<file path="src/rtl/alu_issue_ctrl_pkg.sv">
// Shared definitions for the CR16 ALU issue controller: ALU opcodes, status
// bit positions, instruction op/ext codes, condition codes and FSM states.
package alu_issue_ctrl_pkg;

  typedef enum logic [3:0] {
    ALU_ADD   = 4'd0,
    ALU_ADDU  = 4'd1,
    ALU_ADDC  = 4'd2,
    ALU_ADDCU = 4'd3,
    ALU_SUB   = 4'd4,
    ALU_MUL   = 4'd5,
    ALU_AND   = 4'd6,
    ALU_OR    = 4'd7,
    ALU_XOR   = 4'd8,
    ALU_NOT   = 4'd9,
    ALU_LSH   = 4'd10,
    ALU_RSH   = 4'd11,
    ALU_ALSH  = 4'd12,
    ALU_ARSH  = 4'd13
  } alu_op_e;

  // Status / PSR bit positions
  localparam int unsigned ST_C = 0;
  localparam int unsigned ST_L = 1;
  localparam int unsigned ST_F = 2;
  localparam int unsigned ST_Z = 3;
  localparam int unsigned ST_N = 4;

  // Instruction [15:12] op codes
  localparam logic [3:0] OP_RTYPE = 4'b0000;
  localparam logic [3:0] OP_ANDI  = 4'b0001;
  localparam logic [3:0] OP_ORI   = 4'b0010;
  localparam logic [3:0] OP_XORI  = 4'b0011;
  localparam logic [3:0] OP_ADDI  = 4'b0101;
  localparam logic [3:0] OP_SHIFT = 4'b1000;
  localparam logic [3:0] OP_SUBI  = 4'b1001;
  localparam logic [3:0] OP_CMPI  = 4'b1011;
  localparam logic [3:0] OP_MOVI  = 4'b1101;
  localparam logic [3:0] OP_LUI   = 4'b1111;

  // R-type [7:4] ext codes
  localparam logic [3:0] EXT_AND  = 4'b0001;
  localparam logic [3:0] EXT_OR   = 4'b0010;
  localparam logic [3:0] EXT_XOR  = 4'b0011;
  localparam logic [3:0] EXT_ADD  = 4'b0101;
  localparam logic [3:0] EXT_ADDU = 4'b0110;
  localparam logic [3:0] EXT_ADDC = 4'b0111;
  localparam logic [3:0] EXT_SUB  = 4'b1001;
  localparam logic [3:0] EXT_NOT  = 4'b1010;
  localparam logic [3:0] EXT_CMP  = 4'b1011;
  localparam logic [3:0] EXT_MOV  = 4'b1101;
  localparam logic [3:0] EXT_MUL  = 4'b1110;

  // Branch condition codes
  localparam logic [3:0] COND_EQ = 4'b0000;
  localparam logic [3:0] COND_NE = 4'b0001;
  localparam logic [3:0] COND_CS = 4'b0010;
  localparam logic [3:0] COND_CC = 4'b0011;
  localparam logic [3:0] COND_LO = 4'b0100;
  localparam logic [3:0] COND_HS = 4'b0101;
  localparam logic [3:0] COND_MI = 4'b0110;
  localparam logic [3:0] COND_PL = 4'b0111;
  localparam logic [3:0] COND_FS = 4'b1000;
  localparam logic [3:0] COND_FC = 4'b1001;
  localparam logic [3:0] COND_HI = 4'b1010;
  localparam logic [3:0] COND_LS = 4'b1011;
  localparam logic [3:0] COND_GT = 4'b1100;
  localparam logic [3:0] COND_LE = 4'b1101;
  localparam logic [3:0] COND_UC = 4'b1110;

  typedef enum logic [1:0] {SEL_A_RSRC, SEL_A_RDEST, SEL_A_IMM} a_sel_e;
  typedef enum logic [1:0] {SEL_B_RDEST, SEL_B_ZERO, SEL_B_SHAMT, SEL_B_EIGHT} b_sel_e;
  typedef enum logic {IMM_ZEXT, IMM_SEXT} imm_mode_e;
  typedef enum logic [1:0] {S_IDLE, S_EXEC, S_WB} state_e;

  function automatic logic cond_eval(input logic [3:0] cond, input logic [4:0] psr);
    logic res;
    case (cond)
      COND_EQ: res = psr[ST_Z];
      COND_NE: res = !psr[ST_Z];
      COND_CS: res = psr[ST_C];
      COND_CC: res = !psr[ST_C];
      COND_LO: res = psr[ST_L];
      COND_HS: res = !psr[ST_L];
      COND_MI: res = psr[ST_N];
      COND_PL: res = !psr[ST_N];
      COND_FS: res = psr[ST_F];
      COND_FC: res = !psr[ST_F];
      COND_HI: res = !psr[ST_L] && !psr[ST_Z];
      COND_LS: res = psr[ST_L] || psr[ST_Z];
      COND_GT: res = !psr[ST_N] && !psr[ST_Z];
      COND_LE: res = psr[ST_N] || psr[ST_Z];
      COND_UC: res = 1'b1;
      default: res = 1'b0;
    endcase
    return res;
  endfunction

endpackage

</file>
<file path="src/rtl/alu_issue_ctrl_decoder.sv">
// Combinational instruction decoder: ALU opcode, operand selects, extended
// immediate, and writeback / PSR-update / illegal qualifiers.
module alu_issue_ctrl_decoder
  import alu_issue_ctrl_pkg::*;
#(
  parameter int unsigned P_WIDTH = 16
) (
  input  logic [15:0]        instr,
  output alu_op_e            alu_opcode,
  output a_sel_e             a_sel,
  output b_sel_e             b_sel,
  output logic [3:0]         rdest,
  output logic [3:0]         rsrc,
  output logic [P_WIDTH-1:0] imm,
  output logic [P_WIDTH-1:0] shamt,
  output logic               wb_en,
  output logic               psr_en,
  output logic               illegal
);

  imm_mode_e imm_mode;

  assign rdest = instr[11:8];
  assign rsrc  = instr[3:0];
  assign shamt = P_WIDTH'(instr[3:0]);
  assign imm   = (imm_mode == IMM_SEXT) ? {{(P_WIDTH-8){instr[7]}}, instr[7:0]}
                                        : P_WIDTH'(instr[7:0]);

  // Decode op/ext fields into ALU control and instruction qualifiers
  always_comb begin
    alu_opcode = ALU_ADD;
    a_sel      = SEL_A_RSRC;
    b_sel      = SEL_B_RDEST;
    imm_mode   = IMM_ZEXT;
    wb_en      = 1'b1;
    psr_en     = 1'b1;
    illegal    = 1'b0;
    case (instr[15:12])
      OP_RTYPE: begin
        case (instr[7:4])
          EXT_AND:  alu_opcode = ALU_AND;
          EXT_OR:   alu_opcode = ALU_OR;
          EXT_XOR:  alu_opcode = ALU_XOR;
          EXT_ADD:  alu_opcode = ALU_ADD;
          EXT_ADDU: alu_opcode = ALU_ADDU;
          EXT_ADDC: alu_opcode = ALU_ADDC;
          EXT_SUB:  alu_opcode = ALU_SUB;
          EXT_NOT: begin
            alu_opcode = ALU_NOT;
            b_sel      = SEL_B_ZERO;
          end
          EXT_CMP: begin
            alu_opcode = ALU_SUB;
            wb_en      = 1'b0;
          end
          EXT_MOV: begin
            alu_opcode = ALU_OR;
            b_sel      = SEL_B_ZERO;
            psr_en     = 1'b0;
          end
          EXT_MUL: begin
            alu_opcode = ALU_MUL;
            psr_en     = 1'b0;
          end
          default: illegal = 1'b1;
        endcase
      end
      OP_ANDI: begin
        alu_opcode = ALU_AND;
        a_sel      = SEL_A_IMM;
      end
      OP_ORI: begin
        alu_opcode = ALU_OR;
        a_sel      = SEL_A_IMM;
      end
      OP_XORI: begin
        alu_opcode = ALU_XOR;
        a_sel      = SEL_A_IMM;
      end
      OP_ADDI: begin
        alu_opcode = ALU_ADD;
        a_sel      = SEL_A_IMM;
        imm_mode   = IMM_SEXT;
      end
      OP_SUBI: begin
        alu_opcode = ALU_SUB;
        a_sel      = SEL_A_IMM;
        imm_mode   = IMM_SEXT;
      end
      OP_CMPI: begin
        alu_opcode = ALU_SUB;
        a_sel      = SEL_A_IMM;
        imm_mode   = IMM_SEXT;
        wb_en      = 1'b0;
      end
      OP_MOVI: begin
        alu_opcode = ALU_ADD;
        a_sel      = SEL_A_IMM;
        b_sel      = SEL_B_ZERO;
        imm_mode   = IMM_SEXT;
        psr_en     = 1'b0;
      end
      OP_LUI: begin
        alu_opcode = ALU_LSH;
        a_sel      = SEL_A_IMM;
        b_sel      = SEL_B_EIGHT;
        psr_en     = 1'b0;
      end
      OP_SHIFT: begin
        a_sel = SEL_A_RDEST;
        b_sel = SEL_B_SHAMT;
        case (instr[7:6])
          2'b00:   alu_opcode = ALU_LSH;
          2'b01:   alu_opcode = ALU_RSH;
          2'b10:   alu_opcode = ALU_ALSH;
          default: alu_opcode = ALU_ARSH;
        endcase
        if (instr[5:4] != 2'b00) illegal = 1'b1;
      end
      default: illegal = 1'b1;
    endcase
    if (illegal) begin
      wb_en  = 1'b0;
      psr_en = 1'b0;
    end
  end

endmodule

</file>
<file path="src/rtl/alu_issue_ctrl.sv">
// Three-cycle issue controller (IDLE -> EXEC -> WB) in front of the CR16 ALU.
// Owns the PSR and evaluates branch conditions against it.
module alu_issue_ctrl
  import alu_issue_ctrl_pkg::*;
#(
  parameter int unsigned P_WIDTH = 16
) (
  input  logic               I_CLK,
  input  logic               I_NRESET,
  input  logic [15:0]        I_INSTR,
  input  logic               I_INSTR_VALID,
  output logic               O_INSTR_READY,
  output logic [3:0]         O_RA_ADDR,
  output logic [3:0]         O_RB_ADDR,
  input  logic [P_WIDTH-1:0] I_RA_DATA,
  input  logic [P_WIDTH-1:0] I_RB_DATA,
  output logic               O_ALU_ENABLE,
  output logic [3:0]         O_ALU_OPCODE,
  output logic [P_WIDTH-1:0] O_ALU_A,
  output logic [P_WIDTH-1:0] O_ALU_B,
  input  logic [P_WIDTH-1:0] I_ALU_C,
  input  logic [4:0]         I_ALU_STATUS,
  output logic               O_WB_EN,
  output logic [3:0]         O_WB_ADDR,
  output logic [P_WIDTH-1:0] O_WB_DATA,
  output logic [4:0]         O_PSR,
  input  logic [3:0]         I_COND,
  output logic               O_COND_TRUE,
  output logic               O_ILLEGAL
);

  state_e             state, state_next;
  logic [15:0]        instr_q;
  logic [P_WIDTH-1:0] result_q;
  logic [4:0]         psr_q;

  alu_op_e            dec_opcode;
  a_sel_e             dec_a_sel;
  b_sel_e             dec_b_sel;
  logic [3:0]         dec_rdest, dec_rsrc;
  logic [P_WIDTH-1:0] dec_imm, dec_shamt;
  logic               dec_wb_en, dec_psr_en, dec_illegal;

  alu_issue_ctrl_decoder #(.P_WIDTH(P_WIDTH)) u_decoder (
    .instr      (instr_q),
    .alu_opcode (dec_opcode),
    .a_sel      (dec_a_sel),
    .b_sel      (dec_b_sel),
    .rdest      (dec_rdest),
    .rsrc       (dec_rsrc),
    .imm        (dec_imm),
    .shamt      (dec_shamt),
    .wb_en      (dec_wb_en),
    .psr_en     (dec_psr_en),
    .illegal    (dec_illegal)
  );

  // State register
  always_ff @(posedge I_CLK or negedge I_NRESET) begin
    if (!I_NRESET) state <= S_IDLE;
    else           state <= state_next;
  end

  // Next state and per-state control strobes
  always_comb begin
    state_next    = state;
    O_INSTR_READY = 1'b0;
    O_ALU_ENABLE  = 1'b0;
    O_WB_EN       = 1'b0;
    O_ILLEGAL     = 1'b0;
    case (state)
      S_IDLE: begin
        O_INSTR_READY = 1'b1;
        if (I_INSTR_VALID) state_next = S_EXEC;
      end
      S_EXEC: begin
        O_ALU_ENABLE = !dec_illegal;
        state_next   = S_WB;
      end
      S_WB: begin
        O_WB_EN    = dec_wb_en;
        O_ILLEGAL  = dec_illegal;
        state_next = S_IDLE;
      end
      default: state_next = S_IDLE;
    endcase
  end

  // Instruction capture on accept; result and PSR capture at the end of EXEC
  always_ff @(posedge I_CLK or negedge I_NRESET) begin
    if (!I_NRESET) begin
      instr_q  <= '0;
      result_q <= '0;
      psr_q    <= '0;
    end else begin
      if (state == S_IDLE && I_INSTR_VALID) instr_q <= I_INSTR;
      if (state == S_EXEC) begin
        result_q <= I_ALU_C;
        if (dec_psr_en) psr_q <= I_ALU_STATUS;
      end
    end
  end

  // ALU operand selection
  always_comb begin
    case (dec_a_sel)
      SEL_A_RDEST: O_ALU_A = I_RA_DATA;
      SEL_A_IMM:   O_ALU_A = dec_imm;
      default:     O_ALU_A = I_RB_DATA;
    endcase
    case (dec_b_sel)
      SEL_B_ZERO:  O_ALU_B = '0;
      SEL_B_SHAMT: O_ALU_B = dec_shamt;
      SEL_B_EIGHT: O_ALU_B = P_WIDTH'(8);
      default:     O_ALU_B = I_RA_DATA;
    endcase
  end

  assign O_ALU_OPCODE = dec_opcode;
  assign O_RA_ADDR    = dec_rdest;
  assign O_RB_ADDR    = dec_rsrc;
  assign O_WB_ADDR    = dec_rdest;
  assign O_WB_DATA    = result_q;
  assign O_PSR        = psr_q;
  assign O_COND_TRUE  = cond_eval(I_COND, psr_q);

endmodule

</file>
<file path="config.mk">
export PLATFORM = ihp-sg13g2
export DESIGN_NAME = alu_issue_ctrl
export DESIGN_NICKNAME = d
export VERILOG_FILES = /design/src/rtl/alu_issue_ctrl_pkg.sv /design/src/rtl/alu_issue_ctrl_decoder.sv /design/src/rtl/alu_issue_ctrl.sv
export SDC_FILE = /design/constraint.sdc
export NUM_CORES = 1
export LEC_CHECK = 0
export ABC_AREA = 0
export BUFFER_PORTS_ARGS = -buffer_cell sg13g2_buf_1
export CAP_MARGIN = 10
export CORE_MARGIN = 24
export CORE_UTILIZATION = 48
export CTS_CLUSTER_DIAMETER = 200
export CTS_CLUSTER_SIZE = 8
export DETAILED_ROUTE_END_ITERATION = 8
export GPL_TIMING_DRIVEN = 1
export PLACE_DENSITY = 0.92
export SLEW_MARGIN = 30
export SYNTH_ARGS = -nofsm -noshare
export SYNTH_HDL_FRONTEND = slang
export SYNTH_SLANG_ARGS = --single-unit
</file>
<file path="constraint.sdc">
create_clock -name I_CLK -period 1.36 [get_ports I_CLK]
set_input_delay 0 -clock I_CLK [delete_from_list [all_inputs] [get_ports I_CLK]]
set_output_delay 0 -clock I_CLK [all_outputs]
set_load 0.005 [all_outputs]
</file>
==> run_results.csv, run 1 <==
group,metric,value,unit
setup_path,critPathCaptureType,"output pin",
drt,wl_metal4,1370,um
job,maxCapViolCount,0,
floorplanning,core_area,9210,um2
timing,final_setup_margin,0.0771,ns
synth,yosysTopAreaCell,"sg13g2_dfrbpq_1",
synth,synth_fp_nets,370,
hold_path,min_path_type,"in -> reg",
floorplanning,row_count,25,
timing,hold_violations,0,
synth,post_synthesis_instance_area,4600,um2
synth,synthCells,294,
drt,detailedRoute.firstIterationViolations,416,
timing,number_of_max_fanout_violations_in_the_final_report,0,
timing,final_min_period_over_clock_period,94.3,%
placed_design,place.gp.congestion,0.549,
pwr,power.share.combinational,39.7,%
placed_design,numPlacedInstances,441,
clocking,clk_pin_slew,0.04,ns
placed_design,half_perimeter_wire_length_of_the_detailed_placement_result,11500,um
global_routing,total_gr_overflow,0,
clocking,clkLatencyLatePin,0.23,ns
pwr,pwr-share-seq,49.1,%
synth,synthTopCellsByCount,"40 x sg13g2_mux2_1, 39 x sg13g2_dfrbpq_1, 34 x sg13g2_nand2_1",
placed_design,buffers_on_ports,149,
pwr,power.ir.vdd_worst,8.60,mV
drt,detailroute.via_count,3093,
setup_path,timing.critical_path.max_delay_family,"buffers and inverters",
drt,drt_drc_violations_left,0,
drt,wl_metal2,8800,um
floorplanning,pin_count,150,
synth,yosysWarningCount,1,
synth,synth_cell_type_count,31,
setup_path,worstPathArrival,1.28,ns
global_routing,first_pass_grt_wire_length,22100,um
setup_path,timing_worst_setup_path_type,"reg -> out",
global_routing,number_of_antenna_violations_at_the_first_check_in_global_routing,0,
pwr,clock_power_share,11.2,%
synth,yosysSeqAreaShare,41.6,%
setup_path,crit_path_top_delay_cell,"sg13g2_dfrbpq_2",
setup_path,critical_path.startpoint_type,"flip-flop",
synth,postSynthRegisterBits,39,
timing,timing_max_transition_violations_final,0,
synth,ys_top_cells_by_area,"sg13g2_dfrbpq_1 42%, sg13g2_mux2_1 16%, sg13g2_a22oi_1 5.9%",
timing,slew_headroom,90.7,%
global_routing,first_global_vias,2902,
layout,ff_latch_area,1920,um2
placed_design,pre_cts_setup_slack,0.117,ns
clocking,max-clock-path-buffers,2,
clocking,numCtsBuffers,9,
drt,routed-wl-metal3,5230,um
clocking,number_of_sinks_on_the_clock_net,39,
floorplanning,floorplan.die.width,146,um
floorplanning,tapCellCount,0,
layout,layout.filler_cells,414,
setup_path,largest_fanout_on_the_critical_path,7,
setup_path,crit_required,1.36,ns
synth,dominantRegCellSynth,"sg13g2_dfrbpq_1",
timing,min_period,1.28,ns
synth,synth_top_area_share,41.6,%
pwr,switching_share,31.2,%
setup_path,critical-path-max-stage-delay,0.22,ns
pwr,power.net_switching,1.42,mW
outcome,run_status,"finished, final reports clean",
timing,tightest_slew,0.232,ns
pwr,total_leakage_power,223,nW
layout,area_growth,40.7,%
layout,final_core_util,70.2,%
clocking,cts_tree,"done",
floorplanning,die_h,146,um
layout,fin_cells,495,
layout,multiInputGateArea,2230,um2
drt,first_pass_iteration_count_of_the_detailed_router,4,
layout,finalNetCount,572,
clocking,cts.htree.levels,3,
global_routing,grt_use_total,9.52,%
drt,drt-wirelength-per-cell,31.1,um
synth,yosysMostFrequentCell,"sg13g2_mux2_1",
synth,syn_avg_cell_area,15.6,um2
layout,antenna_cells_inserted,0,
setup_path,cp_num_buf_inv,3,
timing,setup_viol_count_final,0,
timing,timing.fmax,779,MHz
floorplanning,die_area,21300,um2
pwr,p_int,3.14,mW
layout,drive_gt1_share,7.27,%
drt,routed_wl,15400,um
setup_path,worst_path_most_repeated_cell,"sg13g2_buf_1",
timing,timing.clock.skew,0.00911,ns
drt,route.antenna.remaining_nets,0,
floorplanning,floorplan.initialDensity,49.9,%
pwr,powerDensity,705,nW/um2
setup_path,crit_chain,"buf_2 -> buf_1 -> and2_1 -> nor2_1 -> nand2_1 -> o21ai_1 -> buf_1",
global_routing,largest_net_degree_at_the_start_of_global_routing,9,
clocking,cts.root.buffer_cell,"sg13g2_buf_4",
drt,routed_via_density,6.25,
-- state kept, by name (all words and copies together), names as in the netlist --
name / cells
instr_q: 16
O_WB_DATA: 16
state: 2
O_PSR: 5
-- cell usage in the layout, fill, tap and decap left out, types with 7 or more instances in the layout --
cell type and count:
sg13g2_dfrbpq_1 34, sg13g2_nor3_1 15, sg13g2_a22oi_1 25, sg13g2_o21ai_1 12, sg13g2_nand3_1 7, sg13g2_nand2_1 34, sg13g2_buf_4 13, sg13g2_dlygate4sd3_1 38
sg13g2_buf_2 11, sg13g2_mux2_1 40, sg13g2_buf_1 174, sg13g2_nor2b_1 11, sg13g2_inv_1 26
-- cell type report --
type / count / area share [%]
Clock buffer: 9 / 2.02
Clock inverter: 1 / 0.0842
Inverter: 25 / 2.10
Multi-Input combinational cell: 194 / 34.5
Sequential cell: 39 / 29.7
Timing Repair Buffer: 227 / 31.6
-- cell families after synthesis --
| family | Yosys count | share of synthesized area (%) |
|---|---|---|
| AOI/OAI and AO/OA | 50 | 11.6 |
| xor gates and xnor gates | 3 | 0.948 |
| buffers and inverters | 61 | 10.4 |
| DFF | 39 | 41.6 |
| muxes | 40 | 15.8 |
| and+or+nand+nor | 101 | 19.7 |
-- power by group through the flow --
| stage | registers (mW) | logic [mW] | clock network [mW] |
|---|---|---|---|
| CTS | 2.20 | 1.72 | 0.500 |
| detailed placement | 2.22 | 1.62 | 0 |
| global route | 2.27 | 1.98 | 0.553 |
| floorplan | 2.15 | 1.04 | 0 |
| global placement | 2.20 | 1.56 | 0 |
| finish | 2.24 | 1.81 | 0.509 |
-- per-layer routing --
layer	vias up	share of wire [%]	track usage (%)
Metal1	1448	-	-
Metal2	1444	57	28.1
Metal3	199	34	11.3
Metal4	2	8.9	0.877
Metal5	-	0.019	0
-- tightest hold or removal path: stages --
cell and delay, ns:
sg13g2_buf_1 0.05, sg13g2_nand2_1 0.13, sg13g2_mux2_1 0.16
-- final timing paths --
check                                        to  cells after the start  slack (ns)     startpoint
worst min register to register     O_WB_DATA[4]                      1        0.32   O_WB_DATA[4]
worst max register to register         O_PSR[4]                      6        0.12    instr_q[13]
min in group asynchronous          O_WB_DATA[3]                      2        0.38       I_NRESET
worst max-delay path            O_ALU_OPCODE[1]                      7        0.08    instr_q[12]
max in group asynchronous         O_WB_DATA[10]                      4        0.43       I_NRESET
worst min-delay path                 instr_q[7]                      3        0.15  I_INSTR_VALID
-- per-stage QoR --
stage	instance area [um2]	TNS [ns]	power [mW]	hold WS [ns]
after floorplan	4600	0	3.19	0.0571
after global placement	5580	0	3.76	0.189
after detailed placement	5580	0	3.84	0.191
after CTS	6370	0	4.43	0.00436
after global routing	6460	-0.00929	4.81	0.142
final	6460	0	4.56	0.147
-- repair_timing --
item / 4_1_cts / 5_1_grt
setup buffers: 3 / 3
hold buffers: 37 / 1
gates resized for setup: 6 / 19
hold endpoints to repair: 37 / 2
endpoints found under the setup margin: 26 / 44
pin swaps: 3 / 3
No activity file was read; power rests on OpenSTA's default activity.
==> run 2: changes to the inputs <==
--- a/config.mk
+++ b/config.mk
@@ -9,12 +9,12 @@
 export BUFFER_PORTS_ARGS = -buffer_cell sg13g2_buf_1
 export CAP_MARGIN = 10
 export CORE_MARGIN = 24
-export CORE_UTILIZATION = 48
+export CORE_UTILIZATION = 43
 export CTS_CLUSTER_DIAMETER = 200
 export CTS_CLUSTER_SIZE = 8
 export DETAILED_ROUTE_END_ITERATION = 8
 export GPL_TIMING_DRIVEN = 1
-export PLACE_DENSITY = 0.92
+export PLACE_DENSITY = 0.87
 export SLEW_MARGIN = 30
 export SYNTH_ARGS = -nofsm -noshare
 export SYNTH_HDL_FRONTEND = slang
==> constraint.sdc (replaced) <==
create_clock -name I_CLK -period 1.1 [get_ports I_CLK]
set_input_delay 0 -clock I_CLK [delete_from_list [all_inputs] [get_ports I_CLK]]
set_output_delay 0 -clock I_CLK [all_outputs]
set_load 0.005 [all_outputs]
==> run_results.csv, run 2 (synthesis results as in run 1) <==
group,metric,value,unit
pwr,power.ir.vdd_worst,8.81,mV
drt,detailedRoute.firstIterationViolations,321,
layout,drive_gt1_share,23.7,%
setup_path,endpoint_of_the_lowest_slack_register_to_register_path,"O_PSR[4]",
floorplanning,die_area,22900,um2
setup_path,crit_path_top_delay_cell,"sg13g2_dfrbpq_2",
floorplanning,row_count,26,
layout,mostFrequentLayoutCell,"sg13g2_buf_1",
global_routing,grt_use_total,8.63,%
drt,drt_drc_violations_left,0,
timing,tightest_slew,0.242,ns
pwr,switching_share,30.9,%
floorplanning,pin_count,150,
global_routing,first_global_vias,2934,
clocking,number_of_sinks_on_the_clock_net,39,
setup_path,crit_chain,"buf_4 -> inv_1 -> buf_2 -> o21ai_1 -> buf_4 -> nor3_2 -> buf_2",
timing,timing_max_transition_violations_final,0,
drt,detailroute.via_count,3226,
floorplanning,tapCellCount,0,
drt,maxUsedRoutingLayer,"Metal5",
timing,rsz_0062_raised_after_global_routing,"yes",
floorplanning,die_h,151,um
setup_path,largest_fanout_on_the_critical_path,8,
outcome,failed_checks,"setup timing",
setup_path,critical-path-max-stage-delay,0.23,ns
timing,timing.clock.skew,0.0141,ns
setup_path,worstRegToRegCells,6,
drt,routed_wl,16900,um
pwr,power.share.combinational,45.6,%
floorplanning,floorplan.die.width,151,um
pwr,total_leakage_power,251,nW
drt,routed-wl-metal3,5790,um
setup_path,timing_worst_setup_path_type,"reg -> out",
drt,drt-wirelength-per-cell,32.3,um
hold_path,min_path_type,"in -> async",
clocking,numCtsBuffers,9,
timing,setup_viol_count_final,44,
pwr,p_int,4.28,mW
outcome,run_status,"finished with violations",
drt,wl_metal4,1640,um
pwr,pwr-share-seq,44.3,%
timing,final_setup_margin,-0.184,ns
global_routing,first_pass_grt_wire_length,22200,um
timing,slew_headroom,90.4,%
global_routing,total_gr_overflow,0,
pwr,clock_power_share,10.1,%
clocking,clkLatencyLatePin,0.23,ns
placed_design,pre_cts_setup_slack,-0.0756,ns
pwr,powerDensity,857,nW/um2
global_routing,number_of_antenna_violations_at_the_first_check_in_global_routing,0,
setup_path,setup_slack_on_the_worst_flop_to_flop_path,-0.16,ns
clocking,cts.root.buffer_cell,"sg13g2_buf_4",
clocking,clk_pin_slew,0.05,ns
global_routing,largest_net_degree_at_the_start_of_global_routing,9,
floorplanning,floorplan.initialDensity,45.3,%
clocking,max-clock-path-buffers,2,
layout,leading_cell_types_in_the_layout_fill_and_taps_excluded,"141 x sg13g2_buf_1, 54 x sg13g2_buf_2, 39 x sg13g2_mux2_1",
layout,layout.filler_cells,440,
setup_path,critical_path.startpoint_type,"flip-flop",
timing,hold_violations,0,
pwr,power.net_switching,1.92,mW
layout,antenna_cells_inserted,0,
drt,wl_metal2,9450,um
clocking,cts.htree.levels,3,
setup_path,crit_required,1.10,ns
setup_path,worstPathArrival,1.28,ns
setup_path,timing.rr.start,"instr_q[15]",
clocking,cts_tree,"done",
drt,routed_via_density,6.17,
timing,final_min_period_over_clock_period,117,%
pwr,total_power,6.20,mW
placed_design,buffers_on_ports,149,
timing,min_period,1.28,ns
drt,first_pass_iteration_count_of_the_detailed_router,4,
layout,area_growth,57.3,%
drt,route.antenna.remaining_nets,0,
timing,timing.fmax,779,MHz
setup_path,critPathCaptureType,"output pin",
layout,finalNetCount,600,
floorplanning,core_area,10100,um2
placed_design,place.gp.congestion,0.544,
placed_design,half_perimeter_wire_length_of_the_detailed_placement_result,11500,um
timing,number_of_max_fanout_violations_in_the_final_report,0,
job,maxCapViolCount,0,
==> run 2: cell types whose count changed in the layout (fill, tap and decap cells not counted), sizes merged <==
| cell | before | now |
|---|---|---|
| buf | 198 | 227 |
| dlygate4sd3 | 38 | 37 |
==> run 2: layout make-up <==
type / count / area (um2) / share of cell area (%)
repair buffers: 255 / 2670 / 36.9
multi-input cells: 194 / 2360 / 32.6
flip-flops and latches: 39 / 1930 / 26.6
inverters: 25 / 138 / 1.91
clock buffers: 9 / 131 / 1.81
clock inverters: 1 / 5.44 / 0.0753
==> run 2: how the worst max path moves through the flow <==
stage,start,endpoint,depth (start not counted)
after global placement,instr_q[15],O_ALU_A[11],6
after global routing,instr_q[15],O_ALU_B[4],7
after CTS,instr_q[13],O_WB_EN,6
final,instr_q[15],O_ALU_B[4],7
after detailed placement,instr_q[15],O_ALU_A[8],6
after floorplan,instr_q[15],O_PSR[4],7
==> run 2: power groups by stage <==
stage                     combinational [mW]  clock, mW  sequential (mW)
final                                   2.83      0.625             2.75
after global routing                    3.03      0.691             2.79
after CTS                               2.48      0.623             2.74
after detailed placement                2.07          0             2.74
after global placement                  2.00          0             2.72
after floorplan                         1.29          0             2.66
==> run 2: timing repair <==
| item | CTS | global route |
|---|---|---|
| setup buffers | 15 | 13 |
| resized for setup | 88 | 35 |
| pin swaps | 25 | 20 |
| hold buffers | 37 | 0 |
| hold endpoints to repair | 37 | 0 |
| endpoints found under the setup margin | 44 | 45 |
==> run 2: critical path, delay by kind of cell (launching register included) <==
kind            cells  cell delay (ns)
compound gates      1             0.19
buf+inv             5             0.58
flops               1             0.23
simple gates        1             0.05
==> run 2: routing by layer <==
layer | track usage, % | vias up
Metal4 | 0.367 | 6
Metal3 | 11.0 | 217
Metal1 | - | 1504
Metal5 | 0 | -
Metal2 | 24.8 | 1499
==> run 2: stage by stage <==
| stage | utilization [%] | area, um2 | hold slack (ns) | setup TNS (ns) | cells |
|---|---|---|---|---|---|
| after floorplan | - | 4600 | 0.0571 | 0 | 294 |
| after global placement | 56.4 | 5720 | 0.187 | 0 | 450 |
| after detailed placement | 56.4 | 5720 | 0.189 | -0.741 | 450 |
| after CTS | 68.7 | 6960 | 0.0855 | -2.51 | 512 |
| after global routing | 71.3 | 7230 | 0.0776 | -8.76 | 523 |
| final | 71.3 | 7230 | 0.0851 | -5.30 | 523 |
==> run 3: changes to the inputs <==
--- a/config.mk
+++ b/config.mk
@@ -8,6 +8,7 @@
 export ABC_AREA = 0
 export BUFFER_PORTS_ARGS = -buffer_cell sg13g2_buf_1
 export CAP_MARGIN = 10
+export CORE_ASPECT_RATIO = 0.6
 export CORE_MARGIN = 24
 export CORE_UTILIZATION = 43
 export CTS_CLUSTER_DIAMETER = 200
==> run_results.csv, run 3 (synthesis results as in run 1) <==
group,metric,value,unit
drt,routed_wl,14900,um
layout,final_core_util,70.4,%
clocking,number_of_sinks_on_the_clock_net,39,
setup_path,worstPathArrival,1.22,ns
floorplanning,core_area,10100,um2
setup_path,critical_path.startpoint_type,"flip-flop",
clocking,cts_tree,"done",
global_routing,first_global_vias,2968,
setup_path,setup_slack_on_the_worst_flop_to_flop_path,-0.08,ns
global_routing,total_gr_overflow,0,
timing,holdWs,0.0469,ns
clocking,numCtsBuffers,9,
layout,area_growth,54.4,%
timing,hold_violations,0,
floorplanning,floorplan.initialDensity,45.6,%
layout,final_area,7100,um2
clocking,max-clock-path-buffers,2,
timing,slew_headroom,91.5,%
clocking,cts.htree.levels,3,
outcome,run_status,"finished with violations",
placed_design,buffers_on_ports,149,
clocking,clkLatencyLatePin,0.21,ns
timing,timing.fmax,822,MHz
setup_path,crit_required,1.10,ns
hold_path,min_path_type,"in -> reg",
drt,route.antenna.remaining_nets,0,
floorplanning,pin_count,150,
floorplanning,floorplan.die.width,181,um
timing,timing.clock.skew,0.00275,ns
placed_design,half_perimeter_wire_length_of_the_detailed_placement_result,11200,um
timing,rsz_0062_raised_after_global_routing,"yes",
pwr,power.ir.vdd_worst,13.2,mV
clocking,clk_pin_slew,0.04,ns
drt,drt-wirelength-per-cell,28.5,um
setup_path,crit_chain,"or3_1 -> nor2_2 -> buf_8 -> nand2_2 -> a221oi_1 -> buf_2",
setup_path,critical-path-max-stage-delay,0.21,ns
timing,fin_setup_tns,-2.04,ns
layout,mostFrequentLayoutCell,"sg13g2_buf_1",
timing,min_period,1.22,ns
floorplanning,row_count,20,
floorplanning,die_area,23200,um2
drt,detailedRoute.firstIterationViolations,175,
placed_design,postPlaceCellArea,5740,um2
layout,antenna_cells_inserted,0,
job,maxCapViolCount,0,
global_routing,grt_use_total,8.25,%
timing,final_min_period_over_clock_period,111,%
drt,first_pass_iteration_count_of_the_detailed_router,4,
pwr,powerDensity,851,nW/um2
floorplanning,tapCellCount,0,
setup_path,crit_path_top_delay_cell,"sg13g2_dfrbpq_2",
global_routing,largest_net_degree_at_the_start_of_global_routing,9,
timing,number_of_max_fanout_violations_in_the_final_report,0,
timing,timing_max_transition_violations_final,0,
setup_path,largest_fanout_on_the_critical_path,7,
layout,finalNetCount,600,
timing,tightest_slew,0.214,ns
timing,setup_viol_count_final,41,
pwr,total_leakage_power,254,nW
clocking,cts.root.buffer_cell,"sg13g2_buf_4",
layout,drive_gt1_share,22.4,%
placed_design,place.gp.congestion,0.593,
global_routing,number_of_antenna_violations_at_the_first_check_in_global_routing,0,
drt,routed_via_density,5.64,
setup_path,critPathCaptureType,"output pin",
drt,drt_drc_violations_left,0,
setup_path,timing_worst_setup_path_type,"reg -> out",
timing,final_setup_margin,-0.117,ns
floorplanning,die_h,128,um
global_routing,first_pass_grt_wire_length,21500,um
outcome,failed_checks,"setup timing",
layout,leading_cell_types_in_the_layout_fill_and_taps_excluded,"147 x sg13g2_buf_1, 50 x sg13g2_buf_2, 39 x sg13g2_mux2_1",
drt,detailroute.via_count,2950,
run 3: through the flow:
| stage | setup slack, ns | cells | power (mW) |
|---|---|---|---|
| 3_3_place_gp | 0.0240 | 455 | 4.75 |
| 3_5_place_dp | -0.0247 | 455 | 4.82 |
| 2_1_floorplan | 0.0400 | 294 | 3.95 |
| 6_report | -0.117 | 523 | 6.04 |
| 5_1_grt | -0.180 | 523 | 6.40 |
| 4_1_cts | -0.0595 | 519 | 5.86 |
run 3: metal layers:
metal   vias up  wire length [um]  GRT usage [%]
Metal3      103              6230           12.6
Metal1     1493                 -              -
Metal5        -                 0              0
Metal4        0               546              0
Metal2     1354              8120           21.6
run 3: worst paths after layout:
| kind | startpoint | to | cells past startpoint |
|---|---|---|---|
| min in group asynchronous | I_NRESET | instr_q[10] | 1 |
| worst min register to register | O_WB_DATA[9] | O_WB_DATA[9] | 1 |
| worst min-delay path | I_INSTR_VALID | state[0] | 3 |
| max in group asynchronous | I_NRESET | O_PSR[0] | 3 |
| worst max register to register | instr_q[14] | O_PSR[4] | 6 |
| worst max-delay path | instr_q[14] | O_ALU_B[0] | 6 |
run 3: critical path, delay by kind of cell (launching register included):
kind | cells | cell delay [ns]
flip-flops | 1 | 0.21
AND/OR/NAND/NOR | 3 | 0.37
AO/OA/AOI/OAI | 1 | 0.18
buffers and inverters | 2 | 0.24
run 3: layout make-up:
class / count / area (um2)
multi-input cells: 194 / 2320
inverters: 25 / 145
repair buffers: 255 / 2570
flip-flops and latches: 39 / 1930
fillers: 440 / 2990
clock inverters: 1 / 5.44
clock buffers: 9 / 131
run 3: what timing repair did:
action,CTS,global route
endpoints found under the setup margin,43,45
setup buffers,17,8
resized for setup,84,33
endpoints found under the hold margin,37,0
gates cloned,0,0
pin swaps,26,29
hold buffers,37,0
run 3: report_power, final:
part	internal (mW)	total, mW	switching [mW]
clock	0.302	0.605	0.303
combinational	1.46	2.69	1.23
sequential	2.51	2.74	0.234
total	4.27	6.04	1.77
